$ cat config.mk
export PLATFORM = asap7
export DESIGN_NAME = gtech_fd14_rr_arb_flat
export DESIGN_NICKNAME = d
export VERILOG_FILES = /design/src/rtl/gtech_fd14_rr_arb_if.sv /design/src/rtl/gtech_fd14_rr_arb.sv /design/src/flat_wrapper.sv
export SDC_FILE = /design/constraint.sdc
export NUM_CORES = 1
export LEC_CHECK = 0
export BUFFER_PORTS_ARGS = -buffer_cell BUFx2_ASAP7_75t_R
export CORE_MARGIN = 2
export CORE_UTILIZATION = 47
export CORNER = WC
export CTS_CLUSTER_SIZE = 30
export DETAILED_ROUTE_END_ITERATION = 6
export GPL_ROUTABILITY_DRIVEN = 0
export PLACE_DENSITY_LB_ADDON = 0.2
export SLEW_MARGIN = 20
export SYNTH_ARGS = -nofsm -noshare
export SYNTH_HDL_FRONTEND = slang
export SYNTH_SLANG_ARGS = --single-unit
$ cat constraint.sdc
# times in ps, capacitances in fF
create_clock -name CP -period 500 [get_ports CP]
set_clock_uncertainty 20 [all_clocks]
set_input_delay 75 -clock CP [delete_from_list [all_inputs] [get_ports CP]]
set_output_delay 75 -clock CP [all_outputs]
set_load 5 [all_outputs]
$ cat src/rtl/gtech_fd14_rr_arb_if.sv
// Requester/consumer bundle for the gtech_fd14_rr_arb holding-register arbiter.
// master: drives requests, data, locks and downstream ready.
// slave:  the arbiter itself.
interface gtech_fd14_rr_arb_if #(
    parameter int NREQ  = 4,
    parameter int WIDTH = 4
);
    logic [NREQ-1:0]       REQ;
    logic [NREQ*WIDTH-1:0] DIN;
    logic [NREQ-1:0]       LOCK;
    logic [NREQ-1:0]       GNT;
    logic [WIDTH-1:0]      Q;
    logic [WIDTH-1:0]      QN;
    logic                  OVALID;
    logic                  ORDY;
    logic [1:0]            OSRC;

    modport master (
        output REQ, DIN, LOCK, ORDY,
        input  GNT, Q, QN, OVALID, OSRC
    );

    modport slave (
        input  REQ, DIN, LOCK, ORDY,
        output GNT, Q, QN, OVALID, OSRC
    );
endinterface

$ cat src/rtl/gtech_fd14_rr_arb.sv
// Round-robin write arbiter feeding a 4-bit four-flop holding register that
// drives one downstream consumer over a valid/ready handshake.
// Optional macro GTECH_ARB_LOCK_EN: lets the last-granted requester keep the
// grant while it holds LOCK and REQ; otherwise LOCK is ignored.
module gtech_fd14_rr_arb #(
    parameter int NREQ  = 4,
    parameter int WIDTH = 4
) (
    input logic                  CP,
    input logic                  RST,
    gtech_fd14_rr_arb_if.slave   bus
);
    typedef enum logic {
        EMPTY = 1'b0,
        FULL  = 1'b1
    } state_t;

    state_t           state;
    state_t           state_nxt;
    logic [1:0]       ptr;
    logic [WIDTH-1:0] q;
    logic [1:0]       osrc;

    logic             space;
    logic             rr_hit;
    logic [1:0]       rr_idx;
    logic             lock_hit;
    logic             sel_hit;
    logic [1:0]       sel_idx;
    logic             gnt_any;
    logic [NREQ-1:0]  gnt;

    assign space = (state == EMPTY) | bus.ORDY;

    // Rotating scan: first requester at or after ptr (lowest offset wins).
    always_comb begin
        logic [1:0] idx;
        rr_hit = 1'b0;
        rr_idx = ptr;
        idx    = ptr;
        for (int j = NREQ - 1; j >= 0; j--) begin
            idx = ptr + 2'(j);
            if (bus.REQ[idx]) begin
                rr_hit = 1'b1;
                rr_idx = idx;
            end
        end
    end

`ifdef GTECH_ARB_LOCK_EN
    // OSRC is the last granted requester, but only once a grant has happened
    // since reset; last_vld keeps the reset value of OSRC from acting as a lock.
    logic last_vld;

    // Lock holds the grant on the previous winner while it keeps LOCK and REQ.
    always_comb begin
        lock_hit = last_vld & bus.LOCK[osrc] & bus.REQ[osrc];
    end

    // Tracks whether OSRC names a real previous grant.
    always_ff @(posedge CP) begin
        if (RST) begin
            last_vld <= 1'b0;
        end else if (gnt_any) begin
            last_vld <= 1'b1;
        end
    end
`else
    logic [NREQ-1:0] lock_unused;
    assign lock_unused = bus.LOCK;

    // Pure round-robin: no lock override.
    always_comb begin
        lock_hit = 1'b0;
    end
`endif

    // Final grant: lock override first, then rotation; suppressed by reset or no space.
    always_comb begin
        sel_hit = lock_hit | rr_hit;
        sel_idx = lock_hit ? osrc : rr_idx;
        gnt_any = ~RST & space & sel_hit;
        gnt     = '0;
        if (gnt_any) begin
            gnt = NREQ'(1) << sel_idx;
        end
    end

    // Occupancy next-state: a grant always fills; an accepted word with no grant empties.
    always_comb begin
        state_nxt = state;
        if (gnt_any) begin
            state_nxt = FULL;
        end else if (state == FULL && bus.ORDY) begin
            state_nxt = EMPTY;
        end
    end

    // Occupancy state register.
    always_ff @(posedge CP) begin
        if (RST) begin
            state <= EMPTY;
        end else begin
            state <= state_nxt;
        end
    end

    // Priority pointer moves past the winner, but stays put while a lock holds.
    always_ff @(posedge CP) begin
        if (RST) begin
            ptr <= 2'd0;
        end else if (gnt_any && !lock_hit) begin
            ptr <= sel_idx + 2'd1;
        end
    end

    // Holding register and source tag load on every grant.
    always_ff @(posedge CP) begin
        if (RST) begin
            q    <= '0;
            osrc <= 2'd0;
        end else if (gnt_any) begin
            q    <= bus.DIN[sel_idx*WIDTH +: WIDTH];
            osrc <= sel_idx;
        end
    end

    assign bus.GNT    = gnt;
    assign bus.Q      = q;
    assign bus.QN     = ~q;
    assign bus.OVALID = (state == FULL);
    assign bus.OSRC   = osrc;
endmodule

$ cat src/flat_wrapper.sv
// flat-port wrapper written by rule: the top's interface ports become plain ports
module gtech_fd14_rr_arb_flat 
#(
    parameter int NREQ  = 4,
    parameter int WIDTH = 4
)
  (CP, RST, bus_REQ, bus_DIN, bus_LOCK, bus_ORDY, bus_GNT, bus_Q, bus_QN, bus_OVALID, bus_OSRC);
  gtech_fd14_rr_arb_if #(.NREQ(NREQ), .WIDTH(WIDTH)) bus_i ();
  input logic CP;
  input logic RST;
  input wire logic [$bits(bus_i.REQ)-1:0] bus_REQ;
  input wire logic [$bits(bus_i.DIN)-1:0] bus_DIN;
  input wire logic [$bits(bus_i.LOCK)-1:0] bus_LOCK;
  input wire logic [$bits(bus_i.ORDY)-1:0] bus_ORDY;
  output wire logic [$bits(bus_i.GNT)-1:0] bus_GNT;
  output wire logic [$bits(bus_i.Q)-1:0] bus_Q;
  output wire logic [$bits(bus_i.QN)-1:0] bus_QN;
  output wire logic [$bits(bus_i.OVALID)-1:0] bus_OVALID;
  output wire logic [$bits(bus_i.OSRC)-1:0] bus_OSRC;
  assign bus_i.REQ = bus_REQ;
  assign bus_i.DIN = bus_DIN;
  assign bus_i.LOCK = bus_LOCK;
  assign bus_i.ORDY = bus_ORDY;
  assign bus_GNT = bus_i.GNT;
  assign bus_Q = bus_i.Q;
  assign bus_QN = bus_i.QN;
  assign bus_OVALID = bus_i.OVALID;
  assign bus_OSRC = bus_i.OSRC;
  gtech_fd14_rr_arb #(.NREQ(NREQ), .WIDTH(WIDTH)) u_core (.CP(CP), .RST(RST), .bus(bus_i));
endmodule
### Yosys cells after proc, flatten, opt, wreduce, memory -nomap -nowiden

Index checks and enable logic that the tools add are counted.

* input bits: 27
* output and inout port bits: 15
* flip-flop bits (word level): 9

* multiplexer cells: 19
* reduce and logical (&&, ||, !) cells: 2
* shift-type cells: 2
* $lt $le $gt $ge: 4
* add/subtract/negate cells: 4
* bitwise operators: 6

Operators by type and width (count)
* $shiftx 16x5->4: 1
* $lt 2x3->1 const B: 4
* $mux 1: 10
* $bmux 1 s2: 4
* $mux 2: 4
* $add 2x1->2 const B: 2
* $add 2x2->2 const B: 2
* $mux 4: 1
* $not 4->4: 1
* $shl 1x2->4 const A: 1
* $and 1x1->1: 2
* $not 1->1: 2
* $reduce_bool 2->1: 1
* $logic_and 1x1->1: 1
* $or 1x1->1: 1

### Depth between registers and ports, before layout

Gate-level depths: netlist (run 1).

* depth in word-level cells: 9
* depth in mapped cells: 7

### Least setup slack after synthesis (run 1)

OpenSTA, ideal clock, no wires.

* path kind: flip-flop to output port
* from: register u_core.ptr[0]
* to: output bus_GNT[0]
* data required time: 405.0 ps
* slack: 66.0 ps
* arrival time: 339.0 ps
* cell stages (with the launch flop): 7
* cell sequence: DFFHQNx1 > BUFx6f > NAND2x1 > OA211x2 > OAI21x1 > BUFx6f > AND3x1

* longest elaborated chain between the ends: 9

Ends and longest elaborated chain
* from (decl): line gtech_fd14_rr_arb.sv:20 `logic [1:0] ptr;`
* from (signal assigned): line gtech_fd14_rr_arb.sv:113 `ptr <= sel_idx + 2'd1;`
* $add 2x2->2: line gtech_fd14_rr_arb.sv:42 `idx = ptr + 2'(j);`
* $bmux 1 s2: line gtech_fd14_rr_arb.sv:43 `if (bus.REQ[idx]) begin`
* $mux 1 (implied by the code): line gtech_fd14_rr_arb.sv:43
* $mux 2 / $mux 1 (equally long branches) (4 in a row): line gtech_fd14_rr_arb.sv:43
* $shl 1x2->4 / $and 1x1->1 (equally long branches): line gtech_fd14_rr_arb.sv:85, gtech_fd14_rr_arb.sv:82
* $mux 4 *: line gtech_fd14_rr_arb.sv:84 `if (gnt_any) begin`
* to (decl): line flat_wrapper.sv:15 `output wire logic [$bits(bus_i.GNT)-1:0] bus_GNT;`

Every way passes the cells marked *; elsewhere a longest branch is shown, timed or not. The select of a mux whose other input is x is not followed.

### Worst setup path after layout (run 1)

* from: register u_core.ptr[1]
* to: output bus_GNT[2]

Same word-level chain as after synthesis.

==> results of run 1 <==
-- per-layer routing --
metal | global-route usage (%) | up-vias | wire length (um)
M7 | 0 | - | 0
M6 | 0 | 0 | 0
M5 | 1.96 | 2 | 23
M4 | 2.10 | 25 | 30
M3 | 7.63 | 56 | 117
M2 | 8.82 | 474 | 99
M1 | - | 407 | -
-- timing repair --
item	4_1_cts	5_1_grt
endpoints found under the setup margin	4	3
pin swaps	2	4
setup buffers	8	5
resized for setup	6	5
-- final cells by class --
class                   count  area (um2)
multi-input cells          60        7.12
well taps                  34       0.991
inverters                  11       0.481
flip-flops and latches      9        2.62
repair buffers             54        4.23
clock buffers               4       0.292
fillers                   124        6.08
-- where the power goes --
group	internal [W]	total, W	switching (W)
Sequential	0.0000204	0.0000221	0.00000166
Combinational	0.0000196	0.0000400	0.0000203
Clock	0.00000629	0.0000122	0.00000587
Total	0.0000463	0.0000743	0.0000278
-- worst paths after layout --
kind / cells past startpoint / slack (ps) / end
setup / recovery: 6 / 8 / bus_GNT[2]
hold / removal: 2 / 30 / u_core.bus.OVALID$_SDFFE_PP0P_
setup reg to reg: 8 / 57 / u_core.bus.Q[0]$_SDFFE_PP0P_
hold reg to reg: 2 / 86 / u_core.bus.OSRC[0]$_SDFFE_PP0P_
-- flip-flops by register name (all words and copies together) (netlist names) --
signal and count:
u_core.bus.Q 4, u_core.bus.OVALID 1, u_core.ptr 2, u_core.bus.OSRC 2
-- cell usage in the layout, fill, tap and decap left out --
master / synthesis / layout
AND2x2: 7 / 6
AND2x4: 0 / 1
AND3x1: 2 / 2
AO211x2: 2 / 2
AO21x1: 7 / 7
AO222x2: 2 / 2
AO22x1: 4 / 4
AOI21x1: 4 / 4
AOI221x1: 1 / 1
BUFx2: 0 / 50
BUFx3: 1 / 5
BUFx6f: 6 / 3
DFFHQNx1: 9 / 9
INVx1: 11 / 11
NAND2x1: 3 / 2
NAND2x2: 0 / 1
NAND3x2: 1 / 1
NOR2x1: 6 / 5
NOR2x2: 0 / 1
NOR3x1: 1 / 1
OA211x2: 8 / 8
OA21x2: 2 / 2
OAI21x1: 2 / 2
OR2x2: 3 / 2
OR2x6: 0 / 1
OR3x1: 1 / 1
OR3x2: 2 / 2
OR4x2: 1 / 1
XNOR2x2: 1 / 1
-- logic make-up (layout without fill, tap and decap cells) --
logic type             after synthesis  in the layout  share of synthesized area, %
flip-flops                           9              9                          24.0
buffers and inverters               18             69                          13.2
XOR/XNOR                             1              1                          1.47
AND/OR/NAND/NOR                     27             27                          24.7
AO/OA/AOI/OAI                       32             32                          36.6
-- through the flow --
stage	hold slack [ps]	instance area (um2)
floorplan	72.6	10.9
global placement	81.8	13.9
detailed placement	84.5	13.9
CTS	30.2	15.2
global route	31.7	15.7
finish	30.2	15.7
==> impl_metrics.json, run 1 <==
{
  "critPathMaxStageDelay_ps": 102,
  "peakVddDrop_uv": 2210,
  "die-area_um2": 77.8,
  "clockRootBuffer": "BUFx2",
  "p_leak_nw": 183,
  "synth_top_area_share_pct": 24.0,
  "cts.sinks": 9,
  "drc": 0,
  "die_w_um": 8.82,
  "io_pins": 42,
  "drv_slew": 0,
  "crit_type": "reg -> out",
  "wirelength_um": 271,
  "synth_cell_types": 24,
  "synth_warnings": 1,
  "netlist_area_um2": 10.9,
  "final_antenna_net_count": 0,
  "vias": 964,
  "io_buffers": 37,
  "yosys-top-cells-area": "DFFHQNx1, OA211x2, BUFx6f",
  "die_h_um": 8.82,
  "critPathTopFamily": "simple AND/OR/NAND/NOR gates",
  "fin_util_pct": 72.1,
  "synthFlopType": "DFFHQNx1",
  "synth-async-reset-ratio_pct": 0,
  "finalNonFillerCells": 172,
  "wl_per_cell_um": 1.58,
  "clk_pin_slew_ps": 28,
  "ys_ff_latch": 9,
  "layout-drive-gt1-share_pct": 64.5,
  "min_period_ps": 492,
  "grt_max_degree": 10,
  "start_util_pct": 50.1,
  "synth_common_cells": "INVx1, DFFHQNx1, OA211x2",
  "syn_inst": 87,
  "hold_viol_final": 0,
  "hold_class": "in -> reg",
  "syn-num-nets": 114,
  "diodes": 0,
  "cp_cell_sequence": "OR3x1 > OA211x2 > OR2x6 > NOR2x2 > AND2x4 > BUFx6f",
  "synthToLayoutAreaGrowth_pct": 44.1,
  "ctsHoldBuffers": 0,
  "yosysMostFrequentCell": "INVx1",
  "clock_latency_ps": 57,
  "core_area_um2": 21.8,
  "tns_ps": 0,
  "seq_area_frac_synth_pct": 24.0,
  "setup_viol": 0,
  "cp-end-kind": "output pin",
  "synth_area_per_cell_um2": 0.126,
  "fin_nets": 166,
  "outcome": "completed",
  "cp.buffers_inverters": 1,
  "finalCritPeriodShare_pct": 98.5,
  "maxCapViolations": 0,
  "cts_buffers": 3,
  "rows": 17,
  "max-slew-margin-rel_pct": 72.9,
  "power-per-cell-area_nw_per_um2": 4720,
  "grt_pass1_vias": 879,
  "cts_tree": "done",
  "yosys.area.top_type": "DFFHQNx1",
  "overflow": 0,
  "startpoint_type": "flip-flop",
  "setup_slack_ps": 7.72,
  "place_hpwl_um": 224,
  "drtIter0Drc": 31,
  "grtUsageTotal_pct": 4.19,
  "first_pass_iters": 4,
  "worstPathMaxFanout": 5,
  "pre_cts_ws_ps": 30.1,
  "cp_data_required_time_ps": 405,
  "tightest_slew_ps": 86.7,
  "critPathSlowestCell": "DFFHQNx1",
  "cts_max_level": 1,
  "cp.arrival_ps": 397,
  "crit_path_start": "u_core.ptr[1]$_SDFFE_PP0P_",
  "clk_path_buf_depth": 2,
  "fmax_mhz": 2030,
  "total_power_w": 0.0000743,
  "grt_pass1_wl_um": 420,
  "dp_cells": 155,
  "rr_startpoint": "u_core.ptr[1]$_SDFFE_PP0P_",
  "vias_per_cell": 5.60,
  "hp-start": "RST",
  "rsz0062_at_grt": "true"
}
Power figures use the tool's default switching activity.
==> run 2: changes to the inputs <==
- MAX_ROUTING_LAYER: default -> M5
==> run 2 against run 1 <==
Effect of this change: count of clock-buffer cells in the layout unchanged; utilization decreased by 1.1 points; largest power group unchanged; first-iteration DRC count decreased by 77%; critical path type unchanged; global-route usage increased by 1.4 points.
==> impl_metrics.json, run 2 (same netlist as run 1, synthesis figures left out) <==
{
  "final_antenna_net_count": 0,
  "layout-drive-gt1-share_pct": 63.7,
  "cp-end-kind": "output pin",
  "cp_data_required_time_ps": 405,
  "io_buffers": 37,
  "diodes": 0,
  "fin_util_pct": 71.0,
  "power-per-cell-area_nw_per_um2": 5040,
  "clk_pin_slew_ps": 33,
  "tightest_slew_ps": 95.5,
  "maxCapViolations": 0,
  "start_util_pct": 50.1,
  "min_period_ps": 497,
  "drtIter0Drc": 7,
  "place_hpwl_um": 226,
  "overflow": 0,
  "cts_tree": "done",
  "cts.sinks": 9,
  "worstPathMaxFanout": 6,
  "p_seq_share_pct": 28.8,
  "clk_path_buf_depth": 2,
  "die_w_um": 8.82,
  "setup_viol": 0,
  "p_leak_nw": 177,
  "final_common_cell": "BUFx2",
  "crit_type": "reg -> out",
  "drv_slew": 0,
  "outcome": "completed",
  "clockRootBuffer": "BUFx2",
  "switching_share_pct": 35.4,
  "power.net_switching_w": 0.0000277,
  "fin_nets": 163,
  "hold_viol_final": 0,
  "startpoint_type": "flip-flop",
  "combinationalPowerShare_pct": 48.8,
  "pwr-share-clk_pct": 22.4,
  "hold_class": "in -> reg",
  "cts_buffers": 3,
  "rsz0062_at_grt": "true",
  "rrSetupSlack_ps": 68,
  "grt_max_degree": 10,
  "rows": 17,
  "synthToLayoutAreaGrowth_pct": 41.8,
  "p_int_w": 0.0000502,
  "tns_ps": 0,
  "io_pins": 42,
  "die_h_um": 8.82,
  "critPathMaxStageDelay_ps": 117,
  "grt_pass1_wl_um": 428,
  "die-area_um2": 77.8,
  "wirelength_um": 265,
  "clock_latency_ps": 58,
  "cp.arrival_ps": 402,
  "finalCritPeriodShare_pct": 99.4,
  "fmax_mhz": 2010,
  "grtUsageTotal_pct": 5.60,
  "hold_ws_ps": 28.3,
  "drc": 0,
  "vias": 929,
  "cp_cell_sequence": "NAND2x1 > OA211x2 > OAI21x1 > BUFx6f > AND3x1 > BUFx3",
  "most-common-layout-cells": "BUFx2, INVx1, DFFHQNx1",
  "critPathSlowestCell": "DFFHQNx1",
  "core_area_um2": 21.8,
  "cts_max_level": 1,
  "wl_per_cell_um": 1.57,
  "first_pass_iters": 3,
  "max-slew-margin-rel_pct": 70.2,
  "largest_reg_flops": 4,
  "peakVddDrop_uv": 2510,
  "vias_per_cell": 5.50,
  "grt_pass1_vias": 946
}
[run 2: path summary, 6_finish.rpt]
check / from / to / cells after the start
setup / recovery: u_core.ptr[0]$_SDFFE_PP0P_ / bus_GNT[0] / 6
hold / removal: RST / u_core.bus.OVALID$_SDFFE_PP0P_ / 2
setup reg to reg: u_core.ptr[0]$_SDFFE_PP0P_ / u_core.bus.Q[2]$_SDFFE_PP0P_ / 6
hold reg to reg: u_core.bus.OSRC[0]$_SDFFE_PP0P_ / u_core.bus.OSRC[0]$_SDFFE_PP0P_ / 2
[run 2: critical path: cells and delay by family (launching register included)]
family                 cells  cell delay, ps
AOI/OAI and AO/OA          2              93
buffers and inverters      2              72
DFF                        1             117
and+or+nand+nor            2              60
[run 2: cell type report]
class,instances,area [um2]
well taps,34,0.991
inverters,11,0.481
fillers,134,6.33
clock buffers,4,0.423
multi-input cells,60,7.06
repair buffers,51,3.91
flip-flops and latches,9,2.62
[run 2: timing repair]
item	in CTS	in global routing
endpoints found under the setup margin	4	4
resized for setup	7	1
pin swaps	3	1
setup buffers	7	3
hold buffers	0	0
[run 2: power by group through the flow]
stage                     Combinational, W  Sequential, W  Clock [W]
after floorplan                  0.0000260      0.0000249          0
after global placement           0.0000333      0.0000231          0
after detailed placement         0.0000336      0.0000231          0
after CTS                        0.0000375      0.0000225  0.0000177
after global routing             0.0000399      0.0000227  0.0000184
final                            0.0000381      0.0000225  0.0000175
[run 2: metrics by stage]
stage	setup slack (ps)	total power [W]	std cells	cell area [um2]
final	2.81	0.0000781	169	15.5
after global placement	28.6	0.0000564	155	13.9
after floorplan	66.0	0.0000509	87	10.9
after detailed placement	23.2	0.0000568	155	13.9
after CTS	-2.10	0.0000777	166	15.3
after global routing	-11.7	0.0000809	169	15.5
[run 2: metal layers]
metal / part of all wire, % / wire length, um / global-route usage [%] / vias to the layer above
M6: 0 / 0 / - / 0
M2: 35 / 93 / 8.15 / 448
M7: 0 / 0 / - / -
M4: 12 / 33 / 2.41 / 24
M5: 10 / 27 / 2.76 / 0
M3: 42 / 111 / 7.91 / 57
M1: - / - / - / 400
